===== src/rtl/i2c_master_core.sv =====
// rtl/i2c_master_core.sv - byte-level I2C master for single-register read/write transactions
//
// Purpose: executes one register transaction per request (write: START, addr+W,
// reg, data, STOP; read: START, addr+W, reg, repeated START, addr+R, byte, NACK,
// STOP) on open-drain SCL/SDA, and reports busy, read data and ACK errors.
//
// Ports:
//   clk, rst        system clock, asynchronous active-low reset
//   data_valid      one-cycle transaction request
//   rw              0 = write, 1 = read
//   slave_addr      7-bit device address
//   reg_addr        register address
//   reg_data        write data (ignored for reads)
//   core_busy       high while a request is accepted or in progress
//   rd_data         last byte read
//   rd_valid        one-cycle pulse when rd_data updates
//   ack_err         sticky NACK flag for the last transaction
//   scl_oe, sda_oe  1 = pull line low, 0 = release
//   sda_in          sampled SDA line level
module i2c_master_core #(
  parameter int CLK_FREQ = 50000000,
  parameter int I2C_FREQ = 100000
) (
  input  logic       clk,
  input  logic       rst,
  input  logic       data_valid,
  input  logic       rw,
  input  logic [6:0] slave_addr,
  input  logic [7:0] reg_addr,
  input  logic [7:0] reg_data,
  output logic       core_busy,
  output logic [7:0] rd_data,
  output logic       rd_valid,
  output logic       ack_err,
  output logic       scl_oe,
  output logic       sda_oe,
  input  logic       sda_in
);

  localparam int QDIV = CLK_FREQ / (4 * I2C_FREQ);
  localparam int CW   = (QDIV > 1) ? $clog2(QDIV) : 1;
  localparam logic [CW-1:0] QMAX = CW'(QDIV - 1);

  typedef enum logic [3:0] {
    S_IDLE, S_START, S_ADDR_W, S_ACK_A, S_REG, S_ACK_R, S_WDATA, S_ACK_D,
    S_RSTART, S_ADDR_R, S_ACK_A2, S_RDATA, S_MNACK, S_STOP, S_BUSFREE
  } state_t;

  state_t          r_state;
  logic [CW-1:0]   r_tick_cnt;
  logic [1:0]      r_q;
  logic [2:0]      r_bit;
  logic [7:0]      r_tx;
  logic [7:0]      r_rx;
  logic            r_rw;
  logic [6:0]      r_addr;
  logic [7:0]      r_reg;
  logic [7:0]      r_data;
  logic            r_busy;
  logic            r_scl_oe;
  logic            r_sda_oe;
  logic [7:0]      r_rd_data;
  logic            r_rd_valid;
  logic            r_ack_err;
  logic            w_tick;
  logic            w_idle;

  assign w_idle    = (r_state == S_IDLE);
  assign w_tick    = !w_idle && (r_tick_cnt == QMAX);
  // Combinational term covers the acceptance cycle itself.
  assign core_busy = r_busy | (data_valid & w_idle);
  assign rd_data   = r_rd_data;
  assign rd_valid  = r_rd_valid;
  assign ack_err   = r_ack_err;
  assign scl_oe    = r_scl_oe;
  assign sda_oe    = r_sda_oe;

  // Quarter-bit tick divider, parked at zero while idle.
  always_ff @(posedge clk or negedge rst) begin
    if (!rst) begin
      r_tick_cnt <= '0;
    end else if (w_idle || r_tick_cnt == QMAX) begin
      r_tick_cnt <= '0;
    end else begin
      r_tick_cnt <= r_tick_cnt + 1'b1;
    end
  end

  // Every action happens on the tick that ends quarter r_q. In bit slots:
  // end of Q0 releases SCL, end of Q2 samples SDA and pulls SCL low, end of
  // Q3 finishes the bit and presents SDA for the next slot's Q0.
  always_ff @(posedge clk or negedge rst) begin
    if (!rst) begin
      r_state    <= S_IDLE;
      r_q        <= 2'd0;
      r_bit      <= 3'd0;
      r_tx       <= 8'h00;
      r_rx       <= 8'h00;
      r_rw       <= 1'b0;
      r_addr     <= 7'h00;
      r_reg      <= 8'h00;
      r_data     <= 8'h00;
      r_busy     <= 1'b0;
      r_scl_oe   <= 1'b0;
      r_sda_oe   <= 1'b0;
      r_rd_data  <= 8'h00;
      r_rd_valid <= 1'b0;
      r_ack_err  <= 1'b0;
    end else begin
      r_rd_valid <= 1'b0;
      if (r_state == S_IDLE) begin
        if (data_valid) begin
          r_rw      <= rw;
          r_addr    <= slave_addr;
          r_reg     <= reg_addr;
          r_data    <= reg_data;
          r_ack_err <= 1'b0;
          r_busy    <= 1'b1;
          r_q       <= 2'd0;
          r_bit     <= 3'd0;
          r_state   <= S_START;
        end
      end else if (w_tick) begin
        r_q <= r_q + 2'd1;
        case (r_state)
          S_START: begin
            // SDA falls with SCL high, held for two ticks, then SCL falls.
            if (r_q == 2'd0) r_sda_oe <= 1'b1;
            if (r_q == 2'd2) r_scl_oe <= 1'b1;
            if (r_q == 2'd3) begin
              r_tx     <= {r_addr, 1'b0};
              r_sda_oe <= ~r_addr[6];
              r_state  <= S_ADDR_W;
            end
          end
          S_ADDR_W, S_REG, S_WDATA, S_ADDR_R: begin
            if (r_q == 2'd0) r_scl_oe <= 1'b0;
            if (r_q == 2'd2) r_scl_oe <= 1'b1;
            if (r_q == 2'd3) begin
              r_bit <= r_bit + 3'd1;
              if (r_bit == 3'd7) begin
                r_sda_oe <= 1'b0;
                case (r_state)
                  S_ADDR_W: r_state <= S_ACK_A;
                  S_REG:    r_state <= S_ACK_R;
                  S_WDATA:  r_state <= S_ACK_D;
                  default:  r_state <= S_ACK_A2;
                endcase
              end else begin
                r_tx     <= {r_tx[6:0], 1'b0};
                r_sda_oe <= ~r_tx[6];
              end
            end
          end
          S_ACK_A, S_ACK_R, S_ACK_D, S_ACK_A2: begin
            if (r_q == 2'd0) r_scl_oe <= 1'b0;
            if (r_q == 2'd2) begin
              r_scl_oe <= 1'b1;
              if (sda_in) r_ack_err <= 1'b1;
            end
            if (r_q == 2'd3) begin
              if (r_ack_err) begin
                r_sda_oe <= 1'b1;
                r_state  <= S_STOP;
              end else begin
                case (r_state)
                  S_ACK_A: begin
                    r_tx     <= r_reg;
                    r_sda_oe <= ~r_reg[7];
                    r_state  <= S_REG;
                  end
                  S_ACK_R: begin
                    if (r_rw) begin
                      r_sda_oe <= 1'b0;
                      r_state  <= S_RSTART;
                    end else begin
                      r_tx     <= r_data;
                      r_sda_oe <= ~r_data[7];
                      r_state  <= S_WDATA;
                    end
                  end
                  S_ACK_D: begin
                    r_sda_oe <= 1'b1;
                    r_state  <= S_STOP;
                  end
                  default: begin
                    r_sda_oe <= 1'b0;
                    r_state  <= S_RDATA;
                  end
                endcase
              end
            end
          end
          S_RSTART: begin
            // SDA already released: raise SCL, drop SDA, drop SCL.
            if (r_q == 2'd0) r_scl_oe <= 1'b0;
            if (r_q == 2'd1) r_sda_oe <= 1'b1;
            if (r_q == 2'd2) r_scl_oe <= 1'b1;
            if (r_q == 2'd3) begin
              r_tx     <= {r_addr, 1'b1};
              r_sda_oe <= ~r_addr[6];
              r_state  <= S_ADDR_R;
            end
          end
          S_RDATA: begin
            if (r_q == 2'd0) r_scl_oe <= 1'b0;
            if (r_q == 2'd2) begin
              r_scl_oe <= 1'b1;
              r_rx     <= {r_rx[6:0], sda_in};
            end
            if (r_q == 2'd3) begin
              r_bit <= r_bit + 3'd1;
              if (r_bit == 3'd7) r_state <= S_MNACK;
            end
          end
          S_MNACK: begin
            // SDA stays released for the ninth clock: master NACK.
            if (r_q == 2'd0) r_scl_oe <= 1'b0;
            if (r_q == 2'd2) r_scl_oe <= 1'b1;
            if (r_q == 2'd3) begin
              r_sda_oe <= 1'b1;
              r_state  <= S_STOP;
            end
          end
          S_STOP: begin
            if (r_q == 2'd0) r_scl_oe <= 1'b0;
            if (r_q == 2'd2) r_sda_oe <= 1'b0;
            if (r_q == 2'd3) begin
              // A read that saw no NACK necessarily went through RDATA.
              if (r_rw && !r_ack_err) begin
                r_rd_data  <= r_rx;
                r_rd_valid <= 1'b1;
              end
              r_state <= S_BUSFREE;
            end
          end
          S_BUSFREE: begin
            if (r_q == 2'd3) begin
              r_busy  <= 1'b0;
              r_state <= S_IDLE;
            end
          end
          default: r_state <= S_IDLE;
        endcase
      end
    end
  end

endmodule


===== config.mk =====
export PLATFORM = ihp-sg13g2
export DESIGN_NAME = i2c_master_core
export DESIGN_NICKNAME = d
export VERILOG_FILES = /design/src/rtl/i2c_master_core.sv
export SDC_FILE = /design/constraint.sdc
export NUM_CORES = 1
export LEC_CHECK = 0
export BUFFER_PORTS_ARGS = -buffer_cell sg13g2_buf_1
export CAP_MARGIN = 20
export CORE_MARGIN = 20
export CORE_UTILIZATION = 56
export CTS_CLUSTER_DIAMETER = 120
export DETAILED_ROUTE_END_ITERATION = 7
export PLACE_DENSITY = 0.79
export SLEW_MARGIN = 5
export SYNTH_ARGS = -nofsm -noshare
export SYNTH_HDL_FRONTEND = slang
export SYNTH_SLANG_ARGS = --single-unit

===== constraint.sdc =====
create_clock -name clk -period 1.92 [get_ports clk]
set_clock_uncertainty 0.1 [all_clocks]
set_input_delay 0.192 -clock clk [delete_from_list [all_inputs] [get_ports clk]]
set_output_delay 0.192 -clock clk [all_outputs]
set_load 0.05 [all_outputs]

===== ihp-sg13g2_excerpts/config.mk =====
# From ihp-sg13g2/config.mk (excerpt)
# The design's config.mk overrides what is set with ?=.
export DONT_USE_CELLS += \
sg13g2_lgcp_1 \
sg13g2_sighold \
sg13g2_slgcp_1 \
sg13g2_dfrbp_2
export CORE_MARGIN ?= 17.5
export PLACE_DENSITY ?= 0.65
export MIN_ROUTING_LAYER    ?= Metal2
export MAX_ROUTING_LAYER    ?= Metal5

===== ihp-sg13g2_excerpts/tech.lef =====
# From ihp-sg13g2/lef/sg13g2_tech.lef (excerpt)
LAYER Metal1
  TYPE ROUTING ;
  DIRECTION HORIZONTAL ;
  PITCH 0.42 ;
  WIDTH 0.16 ;
END Metal1
LAYER Metal2
  TYPE ROUTING ;
  DIRECTION VERTICAL ;
  PITCH 0.48 ;
  WIDTH 0.20 ;
END Metal2
LAYER Metal3
  TYPE ROUTING ;
  DIRECTION HORIZONTAL ;
  PITCH 0.42 ;
  WIDTH 0.20 ;
END Metal3
LAYER Metal4
  TYPE ROUTING ;
  DIRECTION VERTICAL ;
  PITCH 0.48 ;
  WIDTH 0.20 ;
END Metal4
LAYER Metal5
  TYPE ROUTING ;
  DIRECTION HORIZONTAL ;
  PITCH 0.42 ;
  WIDTH 0.20 ;
END Metal5
# From ihp-sg13g2/lef/sg13g2_stdcell.lef (excerpt)
SITE CoreSite
  CLASS CORE ;
  SIZE 0.48 BY 3.78 ;
END CoreSite

===== ihp-sg13g2_excerpts/setRC.tcl =====
# From ihp-sg13g2/setRC.tcl (excerpt)
# Resistance in kohm and capacitance in pF, per um of wire. Final timing uses extracted values instead.
set_layer_rc -layer Metal2 -resistance 2.53519E-03 -capacitance 1.69121E-04
set_layer_rc -layer Metal3 -resistance 1.54329E-03 -capacitance 1.82832E-04
set_layer_rc -layer Metal4 -resistance 6.31424E-04 -capacitance 1.66454E-04
set_layer_rc -layer Metal5 -resistance 6.84051E-04 -capacitance 8.57431E-05
set_wire_rc -signal -resistance 2.07259E-03 -capacitance 1.73072E-04
set_wire_rc -clock -resistance 2.48603E-03 -capacitance 1.44812E-04

===== ihp-sg13g2_excerpts/cells.lib =====
/* An excerpt, not the whole library; the values are those that the flow read. Cells: for some kinds
   of gate, the type with the most total area after synthesis of the first run. Some cells of the
   worst setup path after synthesis of the first run are included. Delay tables are given for some
   arcs of that path, cut to the rows and columns near its slews and loads. Of an arc's conditions,
   only those that set its delay on the path are kept. Further tables are examples, with their first
   few index points only. Everything else is left out. */
/* ihp-sg13g2/lib/sg13g2_stdcell_typ_1p20V_25C.lib */
library (sg13g2_stdcell_typ_1p20V_25C) {
  delay_model : table_lookup;
  capacitive_load_unit (1,pf);
  leakage_power_unit : "1pW";
  time_unit : "1ns";
  voltage_unit : "1V";
  input_threshold_pct_fall : 50;
  input_threshold_pct_rise : 50;
  nom_temperature : 25;
  nom_voltage : 1.2;
  output_threshold_pct_fall : 50;
  output_threshold_pct_rise : 50;
  slew_lower_threshold_pct_fall : 20;
  slew_lower_threshold_pct_rise : 20;
  slew_upper_threshold_pct_fall : 80;
  slew_upper_threshold_pct_rise : 80;
  operating_conditions (sg13g2_stdcell_typ_1p20V_25C) {
    process : 1;
    temperature : 25;
    voltage : 1.2;
  }
  lu_table_template (TIMING_DELAY_7x7ds1) {
    variable_1 : input_net_transition;
    variable_2 : total_output_net_capacitance;
  }
  power_lut_template (passive_POWER_7x1ds1) {
    variable_1 : input_transition_time;
  }
  cell (sg13g2_a221oi_1) {
    area : 14.5152;
    pin (Y) {
      direction : "output";
      function : "!((A1*A2)+(B1*B2)+C1)";
      max_capacitance : 0.3;
      timing () {
        related_pin : "C1";
        timing_sense : negative_unate;
        timing_type : combinational;
        when : "(!A1 * !A2 * B1 * !B2)";
        cell_fall (TIMING_DELAY_7x7ds1) {
          index_1 ("0.0186, 0.0966");
          index_2 ("0.001, 0.0234");
          values ( \
            "0.0251661, 0.0766591", \
            "0.0502462, 0.123242" \
          );
        }
      }
    }
    pin (A1) {
      direction : "input";
      capacitance : 0.00296655;
    }
    pin (A2) {
      direction : "input";
      capacitance : 0.00300247;
    }
    pin (B1) {
      direction : "input";
      capacitance : 0.00292453;
    }
    pin (B2) {
      direction : "input";
      capacitance : 0.00302059;
    }
    pin (C1) {
      direction : "input";
      capacitance : 0.0028559;
    }
  }
  cell (sg13g2_buf_2) {
    area : 9.072;
    pin (X) {
      direction : "output";
      function : "A";
      max_capacitance : 0.6;
      timing () {
        related_pin : "A";
        timing_sense : positive_unate;
        timing_type : combinational;
        cell_fall (TIMING_DELAY_7x7ds1) {
          index_1 ("0.0186, 0.0966");
          index_2 ("0.001, 0.0468");
          values ( \
            "0.0610477, 0.122568", \
            "0.0973287, 0.160149" \
          );
        }
      }
    }
    pin (A) {
      direction : "input";
      capacitance : 0.00261926;
    }
  }
  cell (sg13g2_dfrbpq_1) {
    area : 48.9888;
    cell_leakage_power : 510.516;
    pin (Q) {
      direction : "output";
      function : "IQ";
      max_capacitance : 0.3;
      timing () {
        related_pin : "CLK";
        timing_sense : non_unate;
        timing_type : rising_edge;
        cell_fall (TIMING_DELAY_7x7ds1) {
          index_1 ("0.0186, 0.0966");
          index_2 ("0.001, 0.0234, 0.039");
          values ( \
            "0.154285, 0.209118, 0.243731", \
            "0.191894, 0.246853, 0.281603" \
          );
        }
      }
    }
    pin (CLK) {
      direction : "input";
      capacitance : 0.00276968;
      internal_power () {
        rise_power (passive_POWER_7x1ds1) {
          index_1 ("0.0186, 0.0966");
          values ( \
            "0.0110468, 0.0106605" \
          );
        }
      }
    }
    pin (D) {
      direction : "input";
      capacitance : 0.00141962;
    }
    pin (RESET_B) {
      direction : "input";
      capacitance : 0.00508666;
    }
    ff (IQ,IQN) {
      clear : "RESET_B'";
      clocked_on : "CLK";
      next_state : "D";
    }
  }
  cell (sg13g2_mux2_1) {
    area : 18.144;
    cell_leakage_power : 246.339;
    pin (X) {
      direction : "output";
      function : "(!S*A0)+(S*A1)";
      max_capacitance : 0.3;
    }
    pin (A0) {
      direction : "input";
      capacitance : 0.00278055;
    }
    pin (A1) {
      direction : "input";
      capacitance : 0.00288461;
    }
    pin (S) {
      direction : "input";
      capacitance : 0.00505031;
    }
  }
  cell (sg13g2_nand4_1) {
    area : 10.8864;
    pin (Y) {
      direction : "output";
      function : "!(A*B*C*D)";
      max_capacitance : 0.3;
      timing () {
        related_pin : "D";
        timing_sense : negative_unate;
        timing_type : combinational;
        cell_rise (TIMING_DELAY_7x7ds1) {
          index_1 ("0.0186, 0.0966");
          index_2 ("0.001, 0.0234, 0.039");
          values ( \
            "0.0341768, 0.100116, 0.144279", \
            "0.0675785, 0.143957, 0.188561" \
          );
        }
      }
    }
    pin (A) {
      direction : "input";
      capacitance : 0.00287103;
    }
    pin (B) {
      direction : "input";
      capacitance : 0.00301034;
    }
    pin (C) {
      direction : "input";
      capacitance : 0.00302907;
    }
    pin (D) {
      direction : "input";
      capacitance : 0.00299934;
    }
  }
  cell (sg13g2_nor4_2) {
    area : 21.7728;
    pin (Y) {
      direction : "output";
      function : "!(A+B+C+D)";
      max_capacitance : 0.6;
      timing () {
        related_pin : "A";
        timing_sense : negative_unate;
        timing_type : combinational;
        cell_rise (TIMING_DELAY_7x7ds1) {
          index_1 ("0.0186, 0.0966");
          index_2 ("0.001, 0.0468");
          values ( \
            "0.111204, 0.386114", \
            "0.13666, 0.41212" \
          );
        }
      }
    }
    pin (A) {
      direction : "input";
      capacitance : 0.00575888;
    }
    pin (B) {
      direction : "input";
      capacitance : 0.00571716;
    }
    pin (C) {
      direction : "input";
      capacitance : 0.00567206;
    }
    pin (D) {
      direction : "input";
      capacitance : 0.00553397;
    }
  }
  cell (sg13g2_o21ai_1) {
    area : 9.072;
    cell_leakage_power : 126.64;
    pin (Y) {
      direction : "output";
      function : "!((A1+A2)*B1)";
      max_capacitance : 0.3;
    }
    pin (A1) {
      direction : "input";
      capacitance : 0.00337155;
    }
    pin (A2) {
      direction : "input";
      capacitance : 0.0033406;
    }
    pin (B1) {
      direction : "input";
      capacitance : 0.00320963;
    }
  }
  cell (sg13g2_or4_1) {
    area : 14.5152;
    pin (X) {
      direction : "output";
      function : "(A+B+C+D)";
      max_capacitance : 0.3;
      timing () {
        related_pin : "B";
        timing_sense : positive_unate;
        timing_type : combinational;
        cell_rise (TIMING_DELAY_7x7ds1) {
          index_1 ("0.174, 0.3294");
          index_2 ("0.001, 0.0234");
          values ( \
            "0.13646, 0.206272", \
            "0.177688, 0.250115" \
          );
        }
      }
    }
    pin (A) {
      direction : "input";
      capacitance : 0.00258785;
    }
    pin (B) {
      direction : "input";
      capacitance : 0.00249715;
    }
    pin (C) {
      direction : "input";
      capacitance : 0.00246439;
    }
    pin (D) {
      direction : "input";
      capacitance : 0.00238229;
    }
  }
}

# == Yosys cells after proc, flatten, opt, wreduce, memory -nomap -nowiden ==
# Cells that the tools add are included.
# op_classes
addsub,3
multipliers,0
div_mod_pow,0
magnitude_cmp,0
n_eq_ne,43
shift,0
mux,69
n_bitwise,7
n_reduce_logical,32
# ops
operator,n
4-bit 2-to-1 mux,15
7-bit 2-to-1 mux,8
3-bit != test (second input constant),14
4-bit case mux with 8 select lines,1
1-bit 2-to-1 mux,30
4-bit == test (second input constant),7
7-bit case mux with 4 select lines,1
4-bit case mux with 3 select lines,2
2-bit != test (second input constant),10
4-bit by 3-bit == test with 1-bit output (second input constant),4
4-bit AND reduction,4
3-bit 2-to-1 mux,5
7-bit case mux with 2 select lines,1
2-bit nonzero test,7
12-bit AND reduction,1
11-bit AND reduction,1
11-bit OR reduction,1
5-bit AND reduction,2
9-bit AND reduction,1
4-bit by 2-bit == test with 1-bit output (second input constant),2
4-bit OR reduction,2
7-bit by 1-bit adder with 7-bit output (second input constant),1
7-bit == test (second input constant),1
2-bit 2-to-1 mux,3
other kinds (21),30
# totals
register_bits,68
latchBits,0
ramBits,0
romBits,0
input_bits,28
word_cells,170
n_memories,0

# == Logic depth before layout (Yosys ltp) ==
# Gate-level depths: netlist of the first run.
# depth
ltp_word,7
mapped_depth,8
ltp_nobuf,5

# == Worst setup path after synthesis of the first run ==
# No wires, ideal clock.
# synth_timing
kind,reg2reg
from,reg r_state[1]
to,reg r_tx[1]
setup_time_ns,0.122
arrival_ns,1.282
slack_ns,0.416
path_stages_with_launch,9
path_buffers,3
path_cell_list,dfrbpq_1 -> buf_2 -> nor4_2 -> or4_1 -> buf_1 -> a221oi_1 -> nand4_1 -> buf_1 -> mux2_1
# synth_via
elab_chain_len,5
word_cells_on_any_way,30
cone_classes,eq/ne (18); mux (4); bitwise (1); reduce/logical (7)
# synth_lines
item,line,rtl
"start, declared",49,state_t r_state;
"start signal, assigned",94,r_state <= S_IDLE;
"start signal, assigned",121,r_state <= S_START;
"start signal, assigned",133,r_state <= S_ADDR_W;
4-bit by 3-bit == test with 1-bit output / 4-bit by 2-bit == test with 1-bit output (equally long branches),"125, 166",
7-bit case mux with 2 select lines,166,case (r_state)
7-bit 2-to-1 mux,162,if (r_ack_err) begin
7-bit 2-to-1 mux,161,if (r_q == 2'd3) begin
7-bit case mux with 4 select lines,125,case (r_state)
"end signal, assigned",131,"r_tx <= {r_addr, 1'b0};"
"end signal, assigned",168,r_tx <= r_reg;
"end signal, assigned",177,r_tx <= r_data;
"end, declared",53,logic [7:0] r_tx;
# Several ways; a longest one is shown, not always the timed one. The select of a mux whose other input is x is not followed.
# A chain may end at the register's enable or synchronous reset.

# == Worst setup path in the final report of the first run ==
# layout_timing
from,reg r_tick_cnt[4]
to,reg r_tx[0]
# layout_via
elab_chain_len,3
# layout_lines
item,line,rtl
"start, declared",50,logic [CW-1:0] r_tick_cnt;
"start signal, assigned",85,r_tick_cnt <= r_tick_cnt + 1'b1;
7-bit == test,69,assign w_tick = !w_idle && (r_tick_cnt == QMAX);
1-bit logical AND,69,
11-bit AND reduction (no line),--,
"end signal, assigned",131,
"end signal, assigned",150,"r_tx <= {r_tx[6:0], 1'b0};"
"end signal, assigned",168,
# Every way passes these cells.

# == The excerpt's cells in the synthesized netlist of the first run ==
# synth_cell_usage
cell_type,n,area_um2
dfrbpq_1,68,3331.2
mux2_1,51,925.3
o21ai_1,34,308.4
a221oi_1,13,188.7
nand4_1,7,76.2
nor4_2,2,43.5
or4_1,2,29.0
buf_2,2,18.1
types not in the excerpt (20),170,1525.8
all cells,349,6446.4

# == Worst setup path after synthesis of the first run, arc by arc ==
# No wires, ideal clock.
# synth_launch
kind,reg2reg
launch_clk_at_ns,0.0000
# synth_arcs
cell_type,arc,edge_in_out,in_slew_ns,output_load_pF,arc_delay_ns
dfrbpq_1,CLK to Q,rise to fall,0.0000,0.0026,0.1492
buf_2,A to X,fall to fall,0.0190,0.0224,0.0900
nor4_2,A to Y,fall to rise,0.0467,0.0304,0.2972
or4_1,B to X,rise to rise,0.3129,0.0023,0.1775
buf_1,A to X,rise to rise,0.0317,0.0184,0.1064
a221oi_1,C1 to Y,rise to fall,0.0841,0.0029,0.0521
nand4_1,D to Y,fall to rise,0.0704,0.0023,0.0606
buf_1,A to X,rise to rise,0.0437,0.0357,0.1605
mux2_1,S to X,rise to fall,0.1532,0.0014,0.1888
# synth_path_end
arrival_ns,1.2823
required_time_ns,1.6981
slack_ns,0.4158

==> flow_summary.toml, run 1 <==
[critical_path]
crit_cells = 5
critPathArrivalTime_ps = 1890
crit_top_cell = "nand4_1"
reg2reg_depth = 5
path_delay_family = "simple AND/OR/NAND/NOR gates"
r2r_start = "r_tick_cnt[4]"
r2r_slack_ps = 140
cp_max_fo = 7
crit_slowest_cell = "nand4_1"
cp-endpoint = "r_tx[0]"
path_class = "flip-flop to flip-flop"
r2r_end = "r_tx[0]"
required_ps = 2030
cpPeakStageDelay_ps = 500
critPathLaunchType = "flip-flop"
crit_path_end_kind = "flip-flop"
startpoint = "r_tick_cnt[4]"
path_cells = "nand4_1 > or4_1 > a221oi_1 > nand4_1 > mux2_1"
crit_buf_inv = 0

[global_routing]
grt_pass1_vias = 3049
grt_max_degree = 17
grt_pass1_wl_um = 19500
grt_antenna_before_repair = 0
grt_overflow = 0
grt.total_usage = 0.0793

[clocking]
cts_tree = "built"
cts_made_buffers = 17
ctsHtreeMaxLevel = 4
cts.sinks = 68
root_buffer = "buf_4"
path_clk_slew_ps = 30
clock_latency_ps = 330
cts.path.max_buffers = 2

[route]
wl_per_cell_um = 25.4
first_pass_iters = 4
via_per_inst = 6.44
final_antenna_net_count = 0
wl_um = 11900
drc = 0
drt_iter0_drc = 253
vias = 3025

[placement]
dp_cells = 415
dpl_cell_area_um2 = 6940
io_buffers = 40
post-dp-hpwl_um = 8800
gp_congestion = 0.497

[cells_and_area]
nets = 488
final.fill_count = 466
n_antenna_cell = 0
register_area_um2 = 3330
fin_area_um2 = 7810
multi_input_area_um2 = 2860
stdcell_count = 470
layout-drive-gt1-share = 0.0447
area_growth_syn_to_layout_pct = 21.2

[logic_synthesis]
synth_cell_types = 28
synthCells = 349
avgSynthCellArea_um2 = 18.5
ys_seq_area_frac = 0.517
ys_warn_count = 1
synth_nets = 377
syn_area_um2 = 6450
ys_ff_latch = 68

[power]
p_leak_nw = 250
vdd_ir_drop_max_uv = 6440
finalPower_w = 0.00300
power_density_nw_per_um2 = 385

[timing]
holdWs_ps = 19.3
drv_fanout = 1
hold_viol = 0
tns_ps = 0
clock.fmax_mhz = 563
maxSlewHeadroom = 0.782
max_slew.worst_pin.slew_ps = 547
final-setup-viol-count = 0
post-route-min-period_ps = 1780
rsz0062_at_grt = "false"
finalMaxSlewViolations = 0
min_period_over_period = 0.925

[floorplanning]
die_height_um = 147
fp.dieArea_um2 = 21700
die_w_um = 147
taps = 0
coreArea_um2 = 10900
rows = 27
start_util = 0.590
io_pins = 41

[job]
maxCapViolCount = 0

[outcome]
status = "complete, but fails checks"
failed_checks = "fanout limit"

[worst_hold_path]
hold_path_class = "input port to asynchronous set/reset pin"
how the worst min path moves through the flow:
stage                      start       to  slack (ps)
after floorplan           r_busy   r_busy         180
after global placement    scl_oe   scl_oe         180
after detailed placement  r_busy   r_busy         200
after CTS                    rst  r_tx[6]           9
after global routing         rst  r_tx[6]           8
final                        rst  r_tx[5]          20
cell usage in the layout (no fill, tap or decap), drive strengths merged:
cell type and n:
nand3 11, a21oi 16, a221oi 13, xor2 3
and4 1, a21o 5, xnor2 5, nand4 7
or4 2, nand3b 14, and3 2, inv 25
nor3 7, and2 8, or2 6, nor4 4
dlygate4sd3 25, o21ai 34, nor2 21, nand2b 5
nor2b 8, buf 109, dfrbpq 68, a22oi 4
mux2 51, nand2 16
routing by layer:
metal / vias up / routed length (um) / part of all wire / track usage
Metal1: 1543 / - / - / -
Metal2: 1375 / 6130 / 0.51 / 0.206
Metal3: 105 / 5180 / 0.43 / 0.120
Metal4: 2 / 614 / 0.051 / 0.00214
Metal5: - / 1 / 0.000084 / 0
metrics by stage:
step	utilization	setup WS, ps
after floorplan	-	416
after global placement	0.635	202
after detailed placement	0.635	175
after CTS	0.714	25.0
after global routing	0.715	34.7
final	0.715	143
where the power goes:
part / internal (W) / switching [W]
clock: 0.000646 / 0.000397
sequential: 0.00189 / 0.000000548
combinational: 0.0000397 / 0.0000286
logic make-up (layout without fill, tap and decap cells):
group           Yosys count  after routing  synth area share
buf+inv                  38            159            0.0397
mux                      51             51             0.144
simple gates            112            112             0.166
compound gates           72             72             0.116
flops                    68             68             0.517
xor+xnor                  8              8            0.0180
cell usage after synthesis:
cell type / number / share of area
a21o_1: 5 / 0.0099
a21oi_1: 16 / 0.023
a221oi_1: 13 / 0.029
a22oi_1: 4 / 0.0067
and2_1: 8 / 0.011
and3_1: 2 / 0.0039
and4_1: 1 / 0.0023
buf_1: 23 / 0.026
buf_2: 2 / 0.0028
dfrbpq_1: 68 / 0.52
inv_1: 13 / 0.011
mux2_1: 51 / 0.14
nand2_1: 15 / 0.017
nand2_2: 1 / 0.0017
nand2b_1: 5 / 0.0070
nand3_1: 11 / 0.015
nand3b_1: 14 / 0.028
nand4_1: 7 / 0.012
nor2_1: 21 / 0.024
nor2b_1: 8 / 0.011
nor3_1: 7 / 0.0099
nor4_1: 2 / 0.0034
nor4_2: 2 / 0.0068
o21ai_1: 34 / 0.048
or2_1: 6 / 0.0084
or4_1: 2 / 0.0045
xnor2_1: 5 / 0.011
xor2_1: 3 / 0.0068
cell type report:
| cell class | count | area share |
|---|---|---|
| flip-flops and latches | 68 | 0.426 |
| multi-input cells | 243 | 0.366 |
| repair buffers | 117 | 0.140 |
| clock buffers | 17 | 0.0502 |
| inverters | 13 | 0.00906 |
| clock inverters | 12 | 0.00836 |
what timing repair did:
action                                  in CTS  in global routing
hold buffers                                25                  0
hold endpoints to repair                    25                  0
endpoints found under the setup margin       0                  1
resized for setup                            0                  0
setup buffers                                0                  1
No activity file was read; power rests on OpenSTA's default activity.
==> run 2: changes to the inputs <==
- CORE_UTILIZATION: 56 -> 40
- PLACE_DENSITY: 0.79 -> not set
- clock period: 1.92 -> 2 ns (I/O delays scaled with it)
==> run 2 against run 1 <==
Compared with the run above:
- sequential power fell by 4%
- non-clock buffer count fell by 8
- highest routed layer unchanged
- sequential share of layout area rose by 0.36 points
- the flow still finishes with violations (fanout limit)
- fmax fell by 4.2%
- clock power barely moved
==> flow_summary.toml, run 2 (synthesis gave the netlist of run 1 again) <==
[critical_path]
crit_slowest_cell = "a221oi_1"
cp-endpoint = "r_state[0]"
cpPeakStageDelay_ps = 310
required_ps = 2120
crit_top_cell = "buf_1"
r2r_start = "r_state[3]"
critPathLaunchType = "flip-flop"
reg2reg_depth = 8
path_cells = "buf_1 > buf_1 > buf_1 > nand2b_1 > o21ai_1 > a221oi_1 > nand2_1 > mux2_1"
startpoint = "r_state[3]"
path_class = "flip-flop to flip-flop"
r2r_end = "r_state[0]"
crit_path_end_kind = "flip-flop"
critPathArrivalTime_ps = 1970
r2r_slack_ps = 150
cp_max_fo = 8

[cells_and_area]
final_cell_mix = "buf_1 (82), dfrbpq_1 (68), mux2_1 (51)"
final_common_cell = "buf_1"
final.fill_count = 867
nets = 480
area_growth_syn_to_layout_pct = 20.2
n_antenna_cell = 0
stdcell_count = 462
layout-drive-gt1-share = 0.0476

[route]
drc = 0
first_pass_iters = 4
final_antenna_net_count = 0
vias = 2883
wl_um = 12000
wl_per_cell_um = 26.0
drt_iter0_drc = 219
via_per_inst = 6.24

[power]
finalPower_w = 0.00289
vdd_ir_drop_max_uv = 4540
power_density_nw_per_um2 = 374
p_leak_nw = 518

[timing]
hold_viol = 0
holdWs_ps = 30.8
finalMaxSlewViolations = 0
post-route-min-period_ps = 1850
clock.fmax_mhz = 539
final-setup-viol-count = 0
maxSlewHeadroom = 0.810
max_slew.worst_pin.slew_ps = 477
tns_ps = 0
worst_slack_ps = 146
drv_fanout = 1
rsz0062_at_grt = "false"
min_period_over_period = 0.927

[clocking]
ctsHtreeMaxLevel = 4
cts.sinks = 68
cts_tree = "built"
ctsResizeCount = 0
cts_made_buffers = 17
cts.path.max_buffers = 2
path_clk_slew_ps = 30
root_buffer = "buf_4"
clock_latency_ps = 340

[worst_hold_path]
hold_path_class = "input port to asynchronous set/reset pin"

[floorplanning]
rows = 32
io_pins = 41
coreArea_um2 = 15300
fp.dieArea_um2 = 27900
start_util = 0.421
die_w_um = 167
taps = 0
die_height_um = 167

[placement]
dp_cells = 407
io_buffers = 40
post-dp-hpwl_um = 8860
post-place-ws_ps = 75.6
gp_congestion = 0.488

[global_routing]
grt.total_usage = 0.0598
grt_max_degree = 17
grt_overflow = 0
grt_pass1_vias = 3008
grt_antenna_before_repair = 0
grt_pass1_wl_um = 19200

[job]
maxCapViolCount = 0

[outcome]
status = "complete, but fails checks"
failed_checks = "fanout limit"
run 2: repair_timing:
item,CTS,global route
endpoints found under the setup margin,0,7
setup buffers,0,1
hold buffers,25,0
endpoints found under the hold margin,26,0
run 2: metal layers:
layer	vias up	global-route usage	routed length (um)
Metal4	3	0.00112	461
Metal5	-	0	18
Metal3	76	0.0990	5500
Metal2	1284	0.145	6040
Metal1	1520	-	-
run 2: worst max-delay path: cells and delay by family (launching register included):
family / cells / cell delay, ps
AO/OA/AOI/OAI: 2 / 390
multiplexers: 1 / 160
flip-flops: 1 / 260
buffers and inverters: 3 / 490
AND/OR/NAND/NOR: 2 / 330
run 2: area by class of cell:
| type | count | area [um2] | share of cell area |
|---|---|---|---|
| clock buffers | 17 | 392 | 0.0506 |
| clock inverters | 12 | 65.3 | 0.00843 |
| inverters | 13 | 70.8 | 0.00914 |
| multi-input cells | 243 | 2860 | 0.369 |
| flip-flops and latches | 68 | 3330 | 0.430 |
| repair buffers | 109 | 1030 | 0.133 |
run 2: worst min-delay path by stage:
stage                       from  endpoint  slack [ps]  cells after the start
final                        rst   r_rx[7]          30                      1
after global routing         rst   r_rx[7]          30                      1
after floorplan           r_busy    r_busy         180                      2
after global placement    scl_oe    scl_oe         180                      2
after detailed placement  scl_oe    scl_oe         190                      2
after CTS                    rst   r_rx[7]          30                      1
run 2: through the flow:
step | util | instance area (um2)
floorplan | - | 6450
global placement | 0.448 | 6870
detailed placement | 0.448 | 6870
CTS | 0.504 | 7730
global route | 0.505 | 7750
finish | 0.505 | 7750
run 2: report_power, final:
group	internal, W	switching, W
Sequential	0.00182	0.000000422
Clock	0.000621	0.000393
Combinational	0.0000380	0.0000265
==> run 3: changes to the inputs <==
- RECOVER_POWER: not set -> 25
==> run 3 against run 2 <==
Compared with the run above:
- the flow still finishes with violations (fanout limit)
- worst hold slack worse by 2.1 ps
- flip-flop and latch count unchanged
- non-clock buffer count stayed put
- critical path type unchanged
- global-route usage unchanged
==> flow_summary.toml, run 3 (synthesis gave the netlist of run 1 again) <==
[clocking]
cts_tree = "built"
root_buffer = "buf_4"
clock_latency_ps = 340
ctsResizeCount = 0
cts_made_buffers = 17
cts.sinks = 68
path_clk_slew_ps = 30
ctsHtreeMaxLevel = 4
cts.path.max_buffers = 2

[floorplanning]
rows = 32
coreArea_um2 = 15300
io_pins = 41
fp.dieArea_um2 = 27900
taps = 0
die_w_um = 167
die_height_um = 167
start_util = 0.421

[power]
internal_power_w = 0.00247
clockPowerShare = 0.351
p_leak_nw = 518
switching_share = 0.146
combinationalPowerShare = 0.022
power_frac_seq = 0.627
power_density_nw_per_um2 = 374
switching_power_w = 0.000422
vdd_ir_drop_max_uv = 4550

[critical_path]
crit_path_end_kind = "flip-flop"
path_cells = "buf_1 > buf_1 > buf_1 > nand2b_1 > o21ai_1 > a221oi_1 > nand2_1 > mux2_1"
path_class = "flip-flop to flip-flop"
required_ps = 2120
cpPeakStageDelay_ps = 310
cp_max_fo = 8
crit_top_cell = "buf_1"
crit_slowest_cell = "a221oi_1"
critPathLaunchType = "flip-flop"
critPathArrivalTime_ps = 1960

[timing]
tns_ps = 0
min_period_over_period = 0.921
max_slew.worst_pin.slew_ps = 486
drv_fanout = 1
post-route-min-period_ps = 1840
hold_viol = 0
final-setup-viol-count = 0
finalMaxSlewViolations = 0
holdWs_ps = 28.7
rsz0062_at_grt = "false"
worst_slack_ps = 158
maxSlewHeadroom = 0.806
clock.fmax_mhz = 543

[route]
vias = 2895
wl_per_cell_um = 26.1
wl_um = 12000
drt_iter0_drc = 210
first_pass_iters = 4
final_antenna_net_count = 0
drc = 0
via_per_inst = 6.27

[job]
maxCapViolCount = 0

[global_routing]
grt_max_degree = 17
grt_antenna_before_repair = 0
grt.total_usage = 0.0598
grt_overflow = 0
grt_pass1_vias = 3008
grt_pass1_wl_um = 19200

[placement]
io_buffers = 40
gp_congestion = 0.488
post-place-ws_ps = 75.6
post-dp-hpwl_um = 8860

[outcome]
status = "complete, but fails checks"
failed_checks = "fanout limit"

[cells_and_area]
n_antenna_cell = 0
layout-drive-gt1-share = 0.0455
final_common_cell = "buf_1"
post-route-util = 0.505
final_cell_mix = "buf_1 (83), dfrbpq_1 (68), mux2_1 (51)"
area_growth_syn_to_layout_pct = 20.1
nets = 480

[worst_hold_path]
hold_path_class = "input port to asynchronous set/reset pin"
[run 3: changes by cell type in the layout (fill, tap and decap cells not counted)]
| cell | previous run | this run |
|---|---|---|
| buf_1 | 82 | 83 |
| buf_2 | 1 | 0 |
[run 3: what timing repair did]
action | CTS | global route
setup buffers | 0 | 1
hold buffers | 25 | 0
setup endpoints to repair | 0 | 7
endpoints found under the hold margin | 26 | 0
[run 3: routing by layer]
| metal | global-route usage | up-vias | wire length [um] |
|---|---|---|---|
| Metal1 | - | 1520 | - |
| Metal2 | 0.145 | 1292 | 6050 |
| Metal3 | 0.0990 | 83 | 5520 |
| Metal4 | 0.00112 | 0 | 463 |
| Metal5 | 0 | - | 0 |
[run 3: path summary, 6_finish.rpt]
kind | start | end | slack (ps) | cells after the start
min in group clk | data_valid | r_busy | 110 | 4
max in group asynchronous | rst | r_addr[2] | 1160 | 4
max | r_state[3] | r_state[0] | 160 | 8
min reg2reg | scl_oe | scl_oe | 200 | 2
max reg2reg | r_state[3] | r_state[0] | 160 | 8
min | rst | r_rx[7] | 30 | 1
[run 3: critical path, delay by kind of cell, from the launching register on]
kind | cells | cell delay, ps
AND/OR/NAND/NOR | 2 | 330
flip-flops | 1 | 260
multiplexers | 1 | 160
AO/OA/AOI/OAI | 2 | 390
buffers and inverters | 3 | 490
[run 3: stage by stage]
stage	total power, W	instance area [um2]	std cells
final	0.00290	7740	462
after global routing	0.00298	7740	462
after CTS	0.00292	7730	461
after detailed placement	0.00187	6870	407
after global placement	0.00187	6870	407
after floorplan	0.00184	6450	349
[run 3: final cells by class]
| cell class | count | area, um2 |
|---|---|---|
| Clock buffer | 17 | 392 |
| Clock inverter | 12 | 65.3 |
| Fill cell | 868 | 7580 |
| Inverter | 13 | 70.8 |
| Multi-Input combinational cell | 243 | 2860 |
| Sequential cell | 68 | 3330 |
| Timing Repair Buffer | 109 | 1030 |
[run 3: power by group through the flow]
stage	registers, W	clock network (W)	logic (W)
after floorplan	0.00184	0	0.000000524
after global placement	0.00183	0	0.0000352
after detailed placement	0.00183	0	0.0000358
after CTS	0.00182	0.00104	0.0000652
after global routing	0.00181	0.00110	0.0000704
final	0.00182	0.00102	0.0000645
